File: src/rtl/mips_multicycle_ctrl.sv
// Main control FSM for a multicycle MIPS datapath: add/sub/and/or/slt, lw, sw, beq, addi, j.
// Define MIPS_CTRL_PERF_EN to add the instr_count / cycle_count performance counters.
module mips_multicycle_ctrl #(
    parameter int MEM_TIMEOUT = 0,
    parameter int TMO_W       = 8
) (
    input  logic        clk,
    input  logic        reset,
    input  logic [5:0]  op,
    input  logic [5:0]  funct,
    input  logic        zero,
    input  logic        mem_ready,
    output logic        mem_req,
    output logic        memwrite,
    output logic        iord,
    output logic        irwrite,
    output logic        pc_en,
    output logic [1:0]  pcsrc,
    output logic        alusrca,
    output logic [1:0]  alusrcb,
    output logic [3:0]  aluControl,
    output logic        regdst,
    output logic        memtoReg,
    output logic        regWrite,
    output logic        illegal_op,
    output logic        mem_err
`ifdef MIPS_CTRL_PERF_EN
    ,
    output logic [31:0] instr_count,
    output logic [31:0] cycle_count
`endif
);

    typedef enum logic [3:0] {
        S_FETCH, S_DECODE, S_MEMADR, S_MEMRD, S_MEMWB, S_MEMWR,
        S_EXEC, S_ALUWB, S_BRANCH, S_ADDIEX, S_ADDIWB, S_JUMP
    } state_e;

    localparam logic [3:0] ALU_AND = 4'b0000;
    localparam logic [3:0] ALU_OR  = 4'b0001;
    localparam logic [3:0] ALU_ADD = 4'b0010;
    localparam logic [3:0] ALU_SUB = 4'b0110;
    localparam logic [3:0] ALU_SLT = 4'b0111;

    localparam logic             TMO_EN   = (MEM_TIMEOUT != 0);
    localparam logic [TMO_W-1:0] TMO_LAST = (MEM_TIMEOUT != 0) ? TMO_W'(MEM_TIMEOUT - 1) : '0;

    state_e           state_q, state_d;
    logic [TMO_W-1:0] cnt_q, cnt_d;
    logic             abort_q, abort_d;
    state_e           dec_state;
    logic             dec_ill;
    logic [3:0]       rtype_alu;
    logic             wait_st;
    logic             timeout;

    always_comb begin
        dec_state = S_FETCH;
        dec_ill   = 1'b0;
        case (op)
            6'h00: begin
                if (funct inside {6'h20, 6'h22, 6'h24, 6'h25, 6'h2A}) dec_state = S_EXEC;
                else dec_ill = 1'b1;
            end
            6'h23, 6'h2B: dec_state = S_MEMADR;
            6'h04:        dec_state = S_BRANCH;
            6'h08:        dec_state = S_ADDIEX;
            6'h02:        dec_state = S_JUMP;
            default:      dec_ill   = 1'b1;
        endcase
    end

    always_comb begin
        case (funct)
            6'h22:   rtype_alu = ALU_SUB;
            6'h24:   rtype_alu = ALU_AND;
            6'h25:   rtype_alu = ALU_OR;
            6'h2A:   rtype_alu = ALU_SLT;
            default: rtype_alu = ALU_ADD;
        endcase
    end

    // abort_q marks the one idle FETCH cycle after a timeout, where the request is dropped
    assign wait_st = !abort_q && (state_q == S_FETCH || state_q == S_MEMRD || state_q == S_MEMWR);
    assign timeout = TMO_EN && wait_st && !mem_ready && (cnt_q == TMO_LAST);

    always_comb begin
        state_d = state_q;
        cnt_d   = cnt_q;
        abort_d = 1'b0;
        if (wait_st && !mem_ready) begin
            if (timeout) begin
                state_d = S_FETCH;
                cnt_d   = '0;
                abort_d = 1'b1;
            end else begin
                cnt_d = cnt_q + 1'b1;
            end
        end else begin
            cnt_d = '0;
            case (state_q)
                S_FETCH:  if (!abort_q) state_d = S_DECODE;
                S_DECODE: state_d = dec_state;
                S_MEMADR: state_d = (op == 6'h23) ? S_MEMRD : S_MEMWR;
                S_MEMRD:  state_d = S_MEMWB;
                S_EXEC:   state_d = S_ALUWB;
                S_ADDIEX: state_d = S_ADDIWB;
                default:  state_d = S_FETCH;
            endcase
        end
    end

    always_comb begin
        mem_req    = 1'b0;
        memwrite   = 1'b0;
        iord       = 1'b0;
        irwrite    = 1'b0;
        pc_en      = 1'b0;
        pcsrc      = 2'b00;
        alusrca    = 1'b0;
        alusrcb    = 2'b00;
        aluControl = ALU_AND;
        regdst     = 1'b0;
        memtoReg   = 1'b0;
        regWrite   = 1'b0;
        illegal_op = 1'b0;
        mem_err    = 1'b0;
        if (reset) begin
            mem_err = timeout;
            case (state_q)
                S_FETCH: begin
                    if (!abort_q) begin
                        mem_req    = 1'b1;
                        alusrcb    = 2'b01;
                        aluControl = ALU_ADD;
                        irwrite    = mem_ready;
                        pc_en      = mem_ready;
                    end
                end
                S_DECODE: begin
                    alusrcb    = 2'b11;
                    aluControl = ALU_ADD;
                    illegal_op = dec_ill;
                end
                S_MEMADR, S_ADDIEX: begin
                    alusrca    = 1'b1;
                    alusrcb    = 2'b10;
                    aluControl = ALU_ADD;
                end
                S_MEMRD: begin
                    mem_req = 1'b1;
                    iord    = 1'b1;
                end
                S_MEMWB: begin
                    memtoReg = 1'b1;
                    regWrite = 1'b1;
                end
                S_MEMWR: begin
                    mem_req  = 1'b1;
                    memwrite = 1'b1;
                    iord     = 1'b1;
                end
                S_EXEC: begin
                    alusrca    = 1'b1;
                    aluControl = rtype_alu;
                end
                S_ALUWB: begin
                    regdst   = 1'b1;
                    regWrite = 1'b1;
                end
                S_BRANCH: begin
                    alusrca    = 1'b1;
                    aluControl = ALU_SUB;
                    pcsrc      = 2'b01;
                    pc_en      = zero;
                end
                S_ADDIWB: regWrite = 1'b1;
                S_JUMP: begin
                    pcsrc = 2'b10;
                    pc_en = 1'b1;
                end
                default: ;
            endcase
        end
    end

`ifdef MIPS_CTRL_PERF_EN
    logic [31:0] instr_q, cycle_q;
    logic        retire;

    // Any entry into FETCH except from DECODE (illegal op) or a timeout completes an instruction
    assign retire = (state_q != S_FETCH) && (state_q != S_DECODE) && (state_d == S_FETCH) && !timeout;
    assign instr_count = instr_q;
    assign cycle_count = cycle_q;
`endif

    always_ff @(posedge clk) begin
        if (!reset) begin
            state_q <= S_FETCH;
            cnt_q   <= '0;
            abort_q <= 1'b0;
`ifdef MIPS_CTRL_PERF_EN
            instr_q <= '0;
            cycle_q <= '0;
`endif
        end else begin
            state_q <= state_d;
            cnt_q   <= cnt_d;
            abort_q <= abort_d;
`ifdef MIPS_CTRL_PERF_EN
            cycle_q <= cycle_q + 32'd1;
            if (retire) instr_q <= instr_q + 32'd1;
`endif
        end
    end

endmodule

File: config.mk
export PLATFORM = asap7
export DESIGN_NAME = mips_multicycle_ctrl
export DESIGN_NICKNAME = d
export VERILOG_FILES = /design/src/rtl/mips_multicycle_ctrl.sv
export SDC_FILE = /design/constraint.sdc
export NUM_CORES = 1
export LEC_CHECK = 0
export ABC_AREA = 1
export BUFFER_PORTS_ARGS = -buffer_cell BUFx2_ASAP7_75t_R
export CORE_UTILIZATION = 50
export CORNER = BC
export DETAILED_ROUTE_END_ITERATION = 8
export PLACE_DENSITY = 0.82
export RECOVER_POWER = 50
export SYNTH_ARGS = -nofsm -noshare
export SYNTH_HDL_FRONTEND = slang
export SYNTH_SLANG_ARGS = --single-unit
export TNS_END_PERCENT = 10
File: constraint.sdc
# times in ps, capacitances in fF
create_clock -name clk -period 225 [get_ports clk]
set_input_delay 22.5 -clock clk [delete_from_list [all_inputs] [get_ports clk]]
set_output_delay 22.5 -clock clk [all_outputs]
set_load 1 [all_outputs]
File: asap7_excerpts/config.mk
# Some lines of asap7/config.mk
# The design's config.mk overrides what is set with ?=.
export DONT_USE_CELLS          = *x1p*_ASAP7* *xp*_ASAP7*
export DONT_USE_CELLS          += SDF* ICG*
export PLACE_DENSITY ?= 0.60
export MIN_ROUTING_LAYER       ?= M2
export MIN_CLK_ROUTING_LAYER   ?= M4
export MAX_ROUTING_LAYER       ?= M7
File: asap7_excerpts/tech.lef
# Some lines of asap7/lef/asap7_tech_1x_201209.lef
LAYER M1
  TYPE ROUTING ;
  DIRECTION VERTICAL ;
  PITCH 0.036 ;
  WIDTH 0.018 ;
END M1
LAYER M2
  TYPE ROUTING ;
  DIRECTION HORIZONTAL ;
  WIDTH 0.018 ;
  PITCH 0.045 0.036 ;
END M2
LAYER M3
  TYPE ROUTING ;
  DIRECTION VERTICAL ;
  PITCH 0.036 ;
  WIDTH 0.018 ;
END M3
LAYER M4
  TYPE ROUTING ;
  DIRECTION HORIZONTAL ;
  PITCH 0.048 ;
  WIDTH 0.024 ;
END M4
LAYER M5
  TYPE ROUTING ;
  DIRECTION VERTICAL ;
  PITCH 0.048 ;
  WIDTH 0.024 ;
END M5
LAYER M6
  TYPE ROUTING ;
  DIRECTION HORIZONTAL ;
  PITCH 0.064 ;
  WIDTH 0.032 ;
END M6
LAYER M7
  TYPE ROUTING ;
  DIRECTION VERTICAL ;
  PITCH 0.064 ;
  WIDTH 0.032 ;
  TYPE ROUTING ;
  DIRECTION VERTICAL ;
END M7
# Some lines of asap7/lef/asap7sc7p5t_28_R_1x_220121a.lef
SITE asap7sc7p5t
  CLASS CORE ;
  SIZE 0.054 BY 0.270 ;
END asap7sc7p5t
File: asap7_excerpts/setRC.tcl
# Some lines of asap7/setRC.tcl
# kohm/um and fF/um, for estimates until the routed wires are extracted.
set_layer_rc -layer M2 -resistance 4.62311E-02 -capacitance 1.84542E-01
set_layer_rc -layer M3 -resistance 3.63251E-02 -capacitance 1.53955E-01
set_layer_rc -layer M4 -resistance 2.03083E-02 -capacitance 1.89434E-01
set_layer_rc -layer M5 -resistance 1.93005E-02 -capacitance 1.71593E-01
set_layer_rc -layer M6 -resistance 1.18619E-02 -capacitance 1.76146E-01
set_layer_rc -layer M7 -resistance 1.25311E-02 -capacitance 1.47030E-01
set_wire_rc -signal -resistance 3.23151E-02 -capacitance 1.73323E-01
set_wire_rc -clock -resistance 5.13971E-02 -capacitance 1.44549E-01
File: asap7_excerpts/cells.lib
/* Parts of the Liberty data used for synthesis and timing (excerpt, values as in the source). It
   holds, for a selection of cell families, the type with the most instances after synthesis of run
   1. It also covers part of the worst setup path after synthesis of run 1. Some of that path's arcs
   have their delay table, with only the index points near the path's slews and loads. Where several
   tables fit an arc's edges, the slowest sets its delay; tables that set no delay on this path are
   left out. The other tables are samples, cut to their first index points. All files have the units
   and conditions of the first. Other cells, attributes and tables are omitted. */
/* asap7/lib/NLDM/asap7sc7p5t_AO_RVT_FF_nldm_211120.lib.gz */
library (asap7sc7p5t_AO_RVT_FF_nldm_211120) {
  delay_model : table_lookup;
  capacitive_load_unit (1,ff);
  leakage_power_unit : "1pW";
  time_unit : "1ps";
  voltage_unit : "1V";
  input_threshold_pct_fall : 50;
  input_threshold_pct_rise : 50;
  nom_temperature : 0;
  nom_voltage : 0.77;
  output_threshold_pct_fall : 50;
  output_threshold_pct_rise : 50;
  slew_lower_threshold_pct_fall : 10;
  slew_lower_threshold_pct_rise : 10;
  slew_upper_threshold_pct_fall : 90;
  slew_upper_threshold_pct_rise : 90;
  operating_conditions (PVT_0P77V_0C) {
    process : 1;
    temperature : 0;
    voltage : 0.77;
  }
  lu_table_template (delay_template_7x7_x1) {
    variable_1 : input_net_transition;
    variable_2 : total_output_net_capacitance;
  }
  cell (AO21x1_ASAP7_75t_R) {
    area : 0.08748;
    pin (Y) {
      direction : output;
      function : "(A1 * A2) + (B)";
      timing () {
        related_pin : "B";
        timing_sense : positive_unate;
        timing_type : combinational;
        when : "(!A1 * A2)";
        cell_fall (delay_template_7x7_x1) {
          index_1 ("5, 10");
          index_2 ("0.72, 1.44");
          values ( \
            "14.9859, 17.1689", \
            "16.1007, 18.2854" \
          );
        }
      }
    }
    pin (A1) {
      direction : input;
      capacitance : 0.620008;
    }
    pin (A2) {
      direction : input;
      capacitance : 0.634173;
    }
    pin (B) {
      direction : input;
      capacitance : 0.634463;
    }
  }
}
/* asap7/lib/NLDM/asap7sc7p5t_INVBUF_RVT_FF_nldm_220122.lib.gz */
library (asap7sc7p5t_INVBUF_RVT_FF_nldm_211120) {
  cell (INVx1_ASAP7_75t_R) {
    area : 0.04374;
    leakage_power () {
      value : 32.6162;
    }
    pin (Y) {
      direction : output;
      function : "!A";
    }
    pin (A) {
      direction : input;
      capacitance : 0.683716;
    }
  }
}
/* asap7/lib/NLDM/asap7sc7p5t_SIMPLE_RVT_FF_nldm_211120.lib.gz */
library (asap7sc7p5t_SIMPLE_RVT_FF_nldm_250407) {
  lu_table_template (delay_template_7x7) {
    variable_1 : input_net_transition;
    variable_2 : total_output_net_capacitance;
  }
  power_lut_template (power_template_7x7) {
    variable_1 : input_transition_time;
    variable_2 : total_output_net_capacitance;
  }
  cell (AND2x2_ASAP7_75t_R) {
    area : 0.08748;
    pin (Y) {
      direction : output;
      function : "(A * B)";
      timing () {
        related_pin : "A";
        timing_sense : positive_unate;
        timing_type : combinational;
        cell_fall (delay_template_7x7) {
          index_1 ("5, 10");
          index_2 ("2.88, 5.76, 11.52");
          values ( \
            "17.0451, 20.8803, 27.86", \
            "18.7461, 22.5859, 29.5735" \
          );
        }
      }
      timing () {
        related_pin : "B";
        timing_sense : positive_unate;
        timing_type : combinational;
        cell_fall (delay_template_7x7) {
          index_1 ("40, 80");
          index_2 ("1.44, 2.88");
          values ( \
            "23.5796, 25.9486", \
            "30.38, 32.9329" \
          );
        }
      }
    }
    pin (A) {
      direction : input;
      capacitance : 0.565527;
    }
    pin (B) {
      direction : input;
      capacitance : 0.577011;
    }
  }
  cell (AND3x4_ASAP7_75t_R) {
    area : 0.20412;
    pin (Y) {
      direction : output;
      function : "(A * B * C)";
      timing () {
        related_pin : "A";
        timing_sense : positive_unate;
        timing_type : combinational;
        cell_fall (delay_template_7x7) {
          index_1 ("5, 10, 20, 40");
          index_2 ("2.88, 5.76");
          values ( \
            "17.0091, 19.4807", \
            "18.6699, 21.1227", \
            "21.9966, 24.4454", \
            "27.5416, 30.0981" \
          );
        }
      }
    }
    pin (A) {
      direction : input;
      capacitance : 1.08526;
    }
    pin (B) {
      direction : input;
      capacitance : 1.04071;
    }
    pin (C) {
      direction : input;
      capacitance : 1.07619;
    }
  }
  cell (NAND2x1_ASAP7_75t_R) {
    area : 0.08748;
    cell_leakage_power : 73.0228;
    leakage_power () {
      value : 73.0228;
    }
    pin (Y) {
      direction : output;
      function : "(!A) + (!B)";
    }
    pin (A) {
      direction : input;
      capacitance : 1.07898;
    }
    pin (B) {
      direction : input;
      capacitance : 1.08055;
    }
  }
  cell (NOR2x1_ASAP7_75t_R) {
    area : 0.08748;
    cell_leakage_power : 45.8729;
    leakage_power () {
      value : 45.8729;
    }
    pin (Y) {
      direction : output;
      function : "(!A * !B)";
      internal_power () {
        related_pin : "B";
        rise_power (power_template_7x7) {
          index_1 ("5, 10, 20");
          index_2 ("0.72, 1.44, 2.88");
          values ( \
            "0.582777, 0.596245, 0.607077", \
            "0.567803, 0.578972, 0.593691", \
            "0.565157, 0.570824, 0.580211" \
          );
        }
      }
    }
    pin (A) {
      direction : input;
      capacitance : 1.08944;
    }
    pin (B) {
      direction : input;
      capacitance : 1.10419;
    }
  }
  cell (OR2x2_ASAP7_75t_R) {
    area : 0.08748;
    pin (Y) {
      direction : output;
      function : "(A) + (B)";
      timing () {
        related_pin : "B";
        timing_sense : positive_unate;
        timing_type : combinational;
        cell_fall (delay_template_7x7) {
          index_1 ("5, 10, 20");
          index_2 ("1.44, 2.88");
          values ( \
            "16.225, 18.6723", \
            "17.7157, 20.1673", \
            "20.7449, 23.1828" \
          );
        }
      }
    }
    pin (A) {
      direction : input;
      capacitance : 0.574119;
    }
    pin (B) {
      direction : input;
      capacitance : 0.572042;
    }
  }
}
/* asap7/lib/NLDM/asap7sc7p5t_SEQ_RVT_FF_nldm_220123.lib */
library (asap7sc7p5t_SEQ_RVT_FF_nldm_220123) {
  lu_table_template (delay_template_7x7) {
    variable_1 : input_net_transition;
    variable_2 : total_output_net_capacitance;
  }
  cell (DFFHQNx1_ASAP7_75t_R) {
    area : 0.2916;
    pin (QN) {
      direction : output;
      function : "IQN";
      timing () {
        related_pin : "CLK";
        timing_sense : non_unate;
        timing_type : rising_edge;
        cell_fall (delay_template_7x7) {
          index_1 ("5, 10, 20");
          index_2 ("5.76, 11.52");
          values ( \
            "50.4255, 65.2031", \
            "51.954, 66.7169", \
            "54.6668, 69.46" \
          );
        }
      }
    }
    pin (CLK) {
      direction : input;
      capacitance : 0.52201;
    }
    pin (D) {
      direction : input;
      capacitance : 0.62135;
    }
    ff (IQN,IQNN) {
      clocked_on : "CLK";
      next_state : "!D";
    }
  }
}
-- The excerpt's cells in the synthesized netlist of run 1
- cells by type (cell ; count ; area of all instances (um^2)):
    INVx1 ; 22 ; 0.962
    NOR2x1 ; 14 ; 1.225
    NAND2x1 ; 12 ; 1.050
    AND2x2 ; 10 ; 0.875
    AO21x1 ; 5 ; 0.437
    DFFHQNx1 ; 4 ; 1.166
    OR2x2 ; 2 ; 0.175
    AND3x4 ; 1 ; 0.204
    types not in the excerpt (15) ; 49 ; 5.293
    all cells ; 119 ; 11.387

-- Slew, load and delay along the worst setup path after synthesis of run 1
No wires, ideal clock.
- kind: register to output
- clock arrival at the launching flip-flop: 0.0 ps
- arc by arc (cell ; arc ; edges ; input slew (ps) ; load (fF) ; arc delay (ps)):
    DFFHQNx1 ; CLK->QN ; rise->fall ; 0.0 ; 6.57 ; 51.0
    AND2x2 ; B->Y ; fall->fall ; 41.9 ; 1.76 ; 24.4
    AND2x2 ; A->Y ; fall->fall ; 9.1 ; 3.64 ; 19.5
    AND3x4 ; A->Y ; fall->fall ; 12.5 ; 1.57 ; 18.4
    OR2x2 ; B->Y ; fall->fall ; 7.3 ; 0.63 ; 15.5
    AO21x1 ; B->Y ; fall->fall ; 6.0 ; 1.00 ; 16.1
- arrival: 144.9 ps
- data required time: 202.5 ps
- path slack: 57.6 ps

==> results of run 1 <==
[tightest hold or removal path, stage by stage]
cell,delay [ps]
BUFx2,23
OAI21x1,9
AOI21x1,6
[logic make-up (layout without fill, tap and decap cells)]
family                 after synthesis  after routing  synth area share
AOI/OAI and AO/OA                   23             23             0.219
and+or+nand+nor                     63             63             0.552
DFF                                  4              4             0.102
other                                1              2           0.00384
buffers and inverters               28             59             0.123
[power groups by stage]
stage | sequential, W | clock (W) | combinational [W]
floorplan | 0.0000564 | 0 | 0.000161
global placement | 0.0000571 | 0 | 0.000200
detailed placement | 0.0000573 | 0 | 0.000201
CTS | 0.0000568 | 0.0000283 | 0.000202
global route | 0.0000559 | 0.0000291 | 0.000206
finish | 0.0000548 | 0.0000279 | 0.000196
[layout make-up]
type	instances	area, µm²
well taps	34	0.991
repair buffers	32	2.33
flip-flops and latches	4	1.17
tie cells	2	0.0875
fillers	142	7.06
clock buffers	3	0.219
inverters	24	1.11
multi-input cells	86	8.60
[layer usage]
metal,vias to the layer above,share of wire,track usage
M7,-,0,0
M1,439,-,-
M2,500,0.30,0.121
M3,60,0.49,0.136
M4,19,0.13,0.0231
M6,0,0,0
M5,0,0.078,0.0384
[cells in the mapped netlist (all sizes together)]
cell    number
OAI21        6
AND2        10
NOR2        16
TIELO        1
BUF          4
NAND3        3
AOI21        8
DFFHQN       4
NAND2       14
OR2          2
NOR3         2
AND3        11
OA21         3
AO21         5
AND4         4
OR3          1
OA211        1
INV         24
[through the flow]
| step | util | setup WS, ps |
|---|---|---|
| 6_report | 0.673 | 14.6 |
| 2_1_floorplan | - | 57.6 |
| 4_1_cts | 0.681 | 14.4 |
| 3_5_place_dp | 0.671 | 42.5 |
| 3_3_place_gp | 0.671 | 43.3 |
| 5_1_grt | 0.673 | 10.9 |
[how the worst max path moves through the flow]
stage                     startpoint     to  slack, ps
after floorplan           state_q[1]  pc_en         58
after global placement    state_q[1]  pc_en         43
after detailed placement  state_q[1]  pc_en         42
after CTS                 state_q[1]  pc_en         14
after global routing      state_q[1]  pc_en         11
final                     state_q[1]  pc_en         15
==> run_results.csv, run 1 <==
group,metric,value,unit
clocking,path_clk_slew,7,ps
synthesis,synth_top_cell_area_share,0.108,
setup_path,rr_startpoint,"state_q[1]",
setup_path,worstSetupPathDepth,6,
hold_path,min_to,"state_q[0]",
synthesis,postSynthCellCount,119,
finish,regMostFlops,"state_q",
setup_path,crit_required,203,ps
floorplan,num_io_pins,35,
floorplan,fp.dieW,6.77,µm
drt,via_count,1018,
grt,track_usage,0.0652,
setup_path,crit_path_end_kind,"output port",
clocking,cts_hold_buf,0,
finish,postLayoutCellArea,14.5,µm²
pwr,switching_share,0.477,
hold_path,min-delay-start,"reset",
timing,fin_tns_setup,0,ps
timing,fin_crit,210,ps
hold_path,hold_class,"primary input to flop",
drt,wl,219,µm
setup_path,reg2reg_to,"state_q[0]",
grt,gr-total-overflow,0,
finish,syn2layout_area_growth,27.4,%
pwr,p_comb_frac,0.703,
clocking,cts_root_buffer,"BUFx2",
timing,period_share,0.935,
finish,layout_common_cells,"BUFx2 (35), INVx1 (22), NOR2x1 (16)",
place,dpl.cell_count,182,
synthesis,ys_seq_elements,4,
finish,diodes,0,
setup_path,critPathBufInv,1,
timing,finalHoldViolCount,0,
setup_path,critical_path.max_fanout,6,
drt,wl_m3,107,µm
flow_run,max_cap_violations,0,
timing,rsz0062_at_grt,"false",
drt,first_iter_violations,13,
synthesis,synthTopCellsByArea,"NOR2x1 (11%), DFFHQNx1 (10%), NAND2x1 (9.2%)",
synthesis,syn_avg_cell_area,0.0957,µm²
floorplan,start_util,0.528,
setup_path,path_class,"flop to output port",
drt,dr_wl_m4,28,µm
pwr,p_int,0.000146,W
timing,tightest_slew,52.7,ps
clocking,clk_latency,25,ps
drt,drc_errors,0,
status,status,"finished, final reports clean",
pwr,power,0.000279,W
finish,instances_no_fill,185,
setup_path,path_delay_family,"simple AND/OR/NAND/NOR gates",
drt,wl_per_cell,1.18,µm
drt,m2Wirelength,66,µm
finish,final_common_cell,"BUFx2",
clocking,numCtsBuffers,3,
pwr,p_clk_frac,0.100,
setup_path,reg2reg_slack,51,ps
timing,finalSetupViolCount,0,
clocking,cts_resized,0,
grt,grt_pass1_wl,381,µm
clocking,cts_sinks,4,
synthesis,synth_warnings,1,
setup_path,cp_slowest_cell,"DFFHQNx1",
place,postPlaceCellArea,14.5,µm²
finish,drive_gt1_frac,0.364,
drt,ant_nets,0,
clocking,postCtsSetupRepairBufs,0,
synthesis,synth_top_cell_by_area,"NOR2x1",
pwr,power_leakage,9.07,nW
finish,nets,169,
place,gp_routability_congestion,0.475,
setup_path,max_stage_delay,54,ps
drt,first_pass_iters,2,
pwr,power_density,19200,mW/mm²
timing,skew,0.903,ps
pwr,power_frac_seq,0.196,
synthesis,syn-cell-area,11.4,µm²
floorplan,die_height,6.77,µm
floorplan,die_area,45.9,µm²
synthesis,ys_seq_area_frac,0.102,
setup_path,crit_chain,"AND2x2 -> AND2x2 -> AND3x4 -> OR2x2 -> AO21x1 -> BUFx2",
hold_path,whs_path_depth,3,
floorplan,fp.coreArea,21.6,µm²
setup_path,rr_worst_depth,7,
synthesis,synth_cell_types,23,
pwr,switching_power,0.000133,W
timing,relSlewSlack,0.835,
setup_path,crit_path_frequent_cell,"AND2x2",
clocking,cts_tree,"done",
setup_path,start_kind,"flop",
floorplan,std_cell_rows,17,
finish,reg_top3,"state_q (4)",
drt,viasPerCell,5.50,
place,place.port_buffers,32,
clocking,htreeDepth,1,
setup_path,cp.arrival,188,ps
grt,grt_pass1_vias,1002,
grt,grt_max_degree,18,
place,dp_hpwl,202,µm
clocking,clock_path_buffers,2,
timing,maxClockFrequency,4.75,GHz
timing,slew_viol_final,0,
finish,largest_reg_flops,4,
timing,hold_slack,27.7,ps
pwr,irDropWorstVdd,6860,µV
Note: power is estimated with default switching activity, not from simulation.
==> run 2: changes to the inputs <==
--- a/config.mk
+++ b/config.mk
@@ -5,12 +5,11 @@
 export SDC_FILE = /design/constraint.sdc
 export NUM_CORES = 1
 export LEC_CHECK = 0
-export ABC_AREA = 1
 export BUFFER_PORTS_ARGS = -buffer_cell BUFx2_ASAP7_75t_R
-export CORE_UTILIZATION = 50
+export CORE_UTILIZATION = 48
 export CORNER = BC
 export DETAILED_ROUTE_END_ITERATION = 8
-export PLACE_DENSITY = 0.82
+export PLACE_DENSITY = 0.81
 export RECOVER_POWER = 50
 export SYNTH_ARGS = -nofsm -noshare
 export SYNTH_HDL_FRONTEND = slang
==> run 2 against run 1 <==
Compared with the run above: worst hold slack lost 2.9 ps; critical endpoint is now aluControl[2]; first-iteration DRC count decreased by 7.7%; die area fell by 3.9%; register-to-register slack got worse by 18 ps; sequential cell count unchanged; clock skew up 0.49 ps; combinational power decreased by 21%; critical path depth fell by 1.
==> run_results.csv, run 2 <==
group,metric,value,unit
drt,dr_wl_m4,27,µm
drt,first_pass_iters,2,
synthesis,synth_top_cell_area_share,0.113,
pwr,power_density,18400,mW/mm²
clocking,cts_sinks,4,
finish,final_common_cell,"BUFx2",
synthesis,synth_xor_area_frac,0.0480,
floorplan,fp.dieW,6.64,µm
synthesis,postSynthCellCount,102,
place,gp_routability_congestion,0.485,
clocking,cts_hold_buf,0,
finish,largest_reg_flops,4,
flow_run,max_cap_violations,0,
timing,rsz0062_at_grt,"false",
grt,track_usage,0.0646,
drt,wl_m3,103,µm
clocking,path_clk_slew,8,ps
timing,maxClockFrequency,4.79,GHz
timing,fin_tns_setup,0,ps
synthesis,synthTopCellsByCount,"INVx1 (13), AND3x1 (10), AO21x1 (10), AND2x2 (8), BUFx2 (7)",
place,dpl.cell_count,161,
clocking,postCtsSetupRepairBufs,0,
setup_path,reg2reg_slack,34,ps
timing,fin_crit,209,ps
timing,slew_viol_final,0,
floorplan,fp.coreArea,19.8,µm²
grt,grt_pass1_wl,369,µm
synthesis,synth_top_cell_by_area,"DFFHQNx1",
setup_path,crit_required,203,ps
finish,reg_top3,"state_q (4)",
clocking,htreeDepth,1,
pwr,irDropWorstVdd,5670,µV
synthesis,synth_comb_area_leader,"simple AND/OR/NAND/NOR gates",
timing,finalSetupViolCount,0,
drt,first_iter_violations,12,
grt,grt_pass1_vias,966,
synthesis,yosys_most_used_dff,"DFFHQNx1",
synthesis,synth_compound_area_frac,0.244,
clocking,clk_latency,26,ps
drt,wl_per_cell,1.33,µm
drt,ant_nets,0,
setup_path,rr_worst_depth,5,
setup_path,reg2reg_to,"state_q[1]",
synthesis,syn_avg_cell_area,0.101,µm²
hold_path,min_to,"state_q[3]",
floorplan,die_height,6.64,µm
grt,gr-total-overflow,0,
timing,skew,1.39,ps
drt,viasPerCell,6.07,
setup_path,rr_startpoint,"state_q[1]",
synthesis,ys_seq_elements,4,
clocking,cts_resized,0,
pwr,power_leakage,8.39,nW
timing,period_share,0.929,
floorplan,num_io_pins,35,
finish,syn2layout_area_growth,28.2,%
finish,instances_no_fill,164,
status,status,"finished, final reports clean",
clocking,numCtsBuffers,3,
finish,drive_gt1_frac,0.439,
floorplan,start_util,0.521,
synthesis,syn-cell-area,10.3,µm²
clocking,cts_root_buffer,"BUFx2",
finish,diodes,0,
floorplan,die_area,44.1,µm²
finish,nets,150,
drt,wl,218,µm
setup_path,critical_path.max_fanout,11,
hold_path,hold_class,"primary input to flop",
floorplan,std_cell_rows,16,
timing,tightest_slew,73.9,ps
place,dp_hpwl,184,µm
synthesis,synth-simple-area-share,0.458,
hold_path,min-delay-start,"op[0]",
timing,relSlewSlack,0.769,
synthesis,synthArstFlopShare,0,
synthesis,ys_seq_area_frac,0.113,
timing,finalHoldViolCount,0,
setup_path,crit_path_end_kind,"output port",
hold_path,whs_path_depth,3,
drt,m2Wirelength,75,µm
clocking,cts_tree,"done",
synthesis,synth_cell_types,24,
synthesis,synth_warnings,1,
grt,grt_max_degree,13,
setup_path,cp.arrival,186,ps
synthesis,synth_fa_ha_area_frac,0,
finish,regMostFlops,"state_q",
drt,drc_errors,0,
setup_path,start_kind,"flop",
drt,via_count,996,
setup_path,path_class,"flop to output port",
clocking,clock_path_buffers,2,
synthesis,synthTopCellsByArea,"DFFHQNx1 (11%), AND3x1 (8.5%), AO21x1 (8.5%)",
place,place.port_buffers,32,
finish,layout_common_cells,"BUFx2 (36), INVx1 (13), AND3x1 (10), AO21x1 (10), AND2x2 (8)",
synthesis,yosys.cell_count.top_type,"INVx1",
## run 2: cell types whose count changed in the layout (fill, tap and decap cells not counted), sizes merged, moves of 3 or more
cell   change
AND5       +3
AO21       +5
AOI21      -8
BUF        +3
INV       -11
NAND2      -7
NOR2      -13
OA211      +3
OAI21      -6
OR3        +4
OR4        +6
## run 2: kinds of logic (layout without fill, tap and decap cells)
| logic type | after synthesis | after routing |
|---|---|---|
| compound gates | 22 | 22 |
| xor+xnor | 3 | 3 |
| buf+inv | 22 | 51 |
| flops | 4 | 4 |
| other cells | 1 | 2 |
| simple gates | 50 | 50 |
## run 2: metal layers
metal / vias to the layer above / track usage / share of wire
M7: - / 0 / 0
M1: 419 / - / -
M2: 488 / 0.133 / 0.34
M5: 0 / 0.0271 / 0.046
M3: 69 / 0.126 / 0.47
M4: 20 / 0.0304 / 0.12
M6: 0 / 0 / 0
## run 2: cell type report
cell class                 instances  area, µm²
clock buffer                       3      0.219
inverter                          13      0.569
fill                             134       6.58
tap                               32      0.933
timing repair buffer              35       2.58
tie                                2     0.0875
multi-input combinational         75       7.70
sequential                         4       1.17
## run 2: how the worst max path moves through the flow
stage / from / end
finish: state_q[1] / aluControl[2]
floorplan: state_q[2] / state_q[0]
detailed placement: state_q[1] / state_q[1]
CTS: state_q[1] / aluControl[2]
global placement: state_q[1] / state_q[2]
global route: state_q[1] / regWrite
## run 2: where the power goes
part | switching (W) | internal [W] | leakage [nW]
registers | 0.0000220 | 0.0000382 | 0.648
clock network | 0.0000113 | 0.0000176 | 0.130
logic | 0.0000734 | 0.0000807 | 7.61
## run 2: through the flow
| stage | total power, W | util | hold WS (ps) | area (µm²) | setup slack, ps |
|---|---|---|---|---|---|
| 2_1_floorplan | 0.000192 | - | 35.8 | 10.4 | 61.3 |
| 3_3_place_gp | 0.000217 | 0.661 | 51.4 | 13.1 | 42.8 |
| 3_5_place_dp | 0.000218 | 0.661 | 51.3 | 13.1 | 40.1 |
| 4_1_cts | 0.000247 | 0.672 | 24.8 | 13.3 | 13.8 |
| 5_1_grt | 0.000254 | 0.668 | 25.5 | 13.3 | 9.04 |
| 6_report | 0.000243 | 0.668 | 24.9 | 13.3 | 16.1 |
## run 2: critical path, cell delays in order, from the launching register on
cell	delay, ps
DFFHQNx1	61
INVx1	30
AND3x1	23
AO32x1	17
AND2x2	15
BUFx2	13
==> run 3: changes to the inputs <==
==> constraint.sdc (replaced) <==
# times in ps, capacitances in fF
create_clock -name clk -period 225 [get_ports clk]
set_input_delay 45 -clock clk [delete_from_list [all_inputs] [get_ports clk]]
set_output_delay 45 -clock clk [all_outputs]
set_load 1 [all_outputs]
==> run 3 against run 2 <==
Compared with the run above: fmax is 4.0% lower; sequential power decreased by 13%; total power grew 2.7%; register-to-register slack better by 12 ps; global-route usage is 0.44 points higher; count of clock-buffer cells in the layout is the same; clock skew decreased by 0.56 ps.
==> run_results.csv, run 3 (synthesized netlist as in run 2, its figures left out) <==
group,metric,value,unit
status,status,"finished, final reports clean",
timing,finalSetupViolCount,0,
drt,first_iter_violations,24,
drt,viasPerCell,6.30,
setup_path,start_kind,"flop",
clocking,path_clk_slew,7,ps
grt,track_usage,0.0690,
grt,grtUsagem4,0.0314,
drt,wl,238,µm
timing,setup_ws,7.31,ps
floorplan,start_util,0.521,
place,place.port_buffers,32,
clocking,clk_latency,25,ps
drt,via_count,1045,
grt,grt_most_used_layer,"M3",
finish,multi_input_area,7.76,µm²
finish,diodes,0,
timing,tightest_slew,54.1,ps
pwr,power_leakage,8.70,nW
place,gp_routability_congestion,0.504,
grt,grt_max_degree,12,
timing,fin_tns_setup,0,ps
floorplan,die_height,6.64,µm
timing,maxClockFrequency,4.59,GHz
setup_path,cp.arrival,173,ps
finish,regMostFlops,"state_q",
floorplan,fp.dieW,6.64,µm
setup_path,crit_required,180,ps
drt,first_pass_iters,2,
setup_path,critical_path.max_fanout,7,
finish,reg_top3,"state_q (4)",
timing,slew_viol_final,0,
finish,nets,152,
grt,use_m3,0.144,
finish,drive_gt1_frac,0.463,
timing,period_share,0.968,
grt,gr-total-overflow,0,
flow_run,max_cap_violations,0,
drt,ant_nets,0,
floorplan,std_cell_rows,16,
grt,grt_pass1_vias,1031,
finish,syn2layout_area_growth,30.5,%
drt,wl_per_cell,1.43,µm
clocking,cts_sinks,4,
timing,rsz0062_at_grt,"false",
finish,largest_reg_flops,4,
timing,skew,0.830,ps
clocking,numCtsBuffers,3,
floorplan,num_io_pins,35,
floorplan,die_area,44.1,µm²
drt,drc_errors,0,
finish,layout_common_cells,"BUFx2 (37), INVx1 (13), AND3x1 (10), AO21x1 (10), AND2x2 (8)",
grt,grt_pass1_wl,398,µm
finish,seq_area,1.18,µm²
timing,relSlewSlack,0.831,
pwr,irDropWorstVdd,6670,µV
timing,finalHoldViolCount,0,
setup_path,reg2reg_slack,46,ps
timing,hold_slack,48.3,ps
grt,use_m2,0.128,
setup_path,path_class,"flop to output port",
clocking,htreeDepth,1,
finish,final.fill_count,137,
floorplan,fp.coreArea,19.8,µm²
timing,fin_crit,218,ps
clocking,cts_hold_buf,0,
hold_path,hold_class,"primary input to flop",
place,place_ws,14.4,ps
place,dp_hpwl,205,µm
clocking,cts_tree,"done",
pwr,power_density,18500,mW/mm²
setup_path,crit_path_end_kind,"output port",
clocking,clock_path_buffers,2,
clocking,cts_root_buffer,"BUFx2",
finish,final_common_cell,"BUFx2",
-- run 3: cell count changes in the layout (fill, tap and decap cells not counted) --
cell      delta
BUFx2        +1
BUFx3        +1
DFFHQNx1     -1
DFFHQNx2     +1
NAND2x1      -1
NAND2x2      +1
-- run 3: stage by stage --
step | area (µm²) | power (W) | utilization | cells
global placement | 13.3 | 0.000221 | 0.670 | 163
detailed placement | 13.3 | 0.000224 | 0.670 | 163
CTS | 13.5 | 0.000252 | 0.681 | 166
global route | 13.5 | 0.000260 | 0.680 | 166
floorplan | 10.4 | 0.000192 | - | 103
finish | 13.5 | 0.000250 | 0.680 | 166
-- run 3: per-layer routing --
metal,wire [µm],up-vias
M7,0,-
M6,0,0
M5,18,0
M4,24,20
M3,117,64
M2,77,538
M1,-,423
-- run 3: worst paths after layout --
path / start / end / cells past startpoint
min reg2reg: state_q[3] / state_q[3] / 2
max reg2reg: state_q[0] / state_q[1] / 5
max: state_q[2] / aluControl[2] / 5
min: op[0] / state_q[3] / 3
-- run 3: area by class of cell --
class,count,area share
multi-input combinational,75,0.575
timing repair buffer,37,0.203
tie,2,0.00649
inverter,13,0.0422
sequential,4,0.0876
clock buffer,3,0.0162
tap,32,0.0692
-- run 3: where the power goes --
group	total, W	switching, W	internal [W]
registers	0.0000526	0.0000138	0.0000388
logic	0.000169	0.0000854	0.0000839
clock network	0.0000278	0.0000103	0.0000175
total	0.000250	0.000110	0.000140
-- run 3: worst max-delay path: stages, from the launching register on --
cell,delay (ps)
DFFHQNx2,55
INVx1,14
AND3x1,29
AO32x1,21
AND2x2,15
BUFx2,13
-- run 3: what timing repair did --
action / CTS / global route
resized for setup: 0 / 1
setup endpoints to repair: 0 / 3
setup buffers: 0 / 0
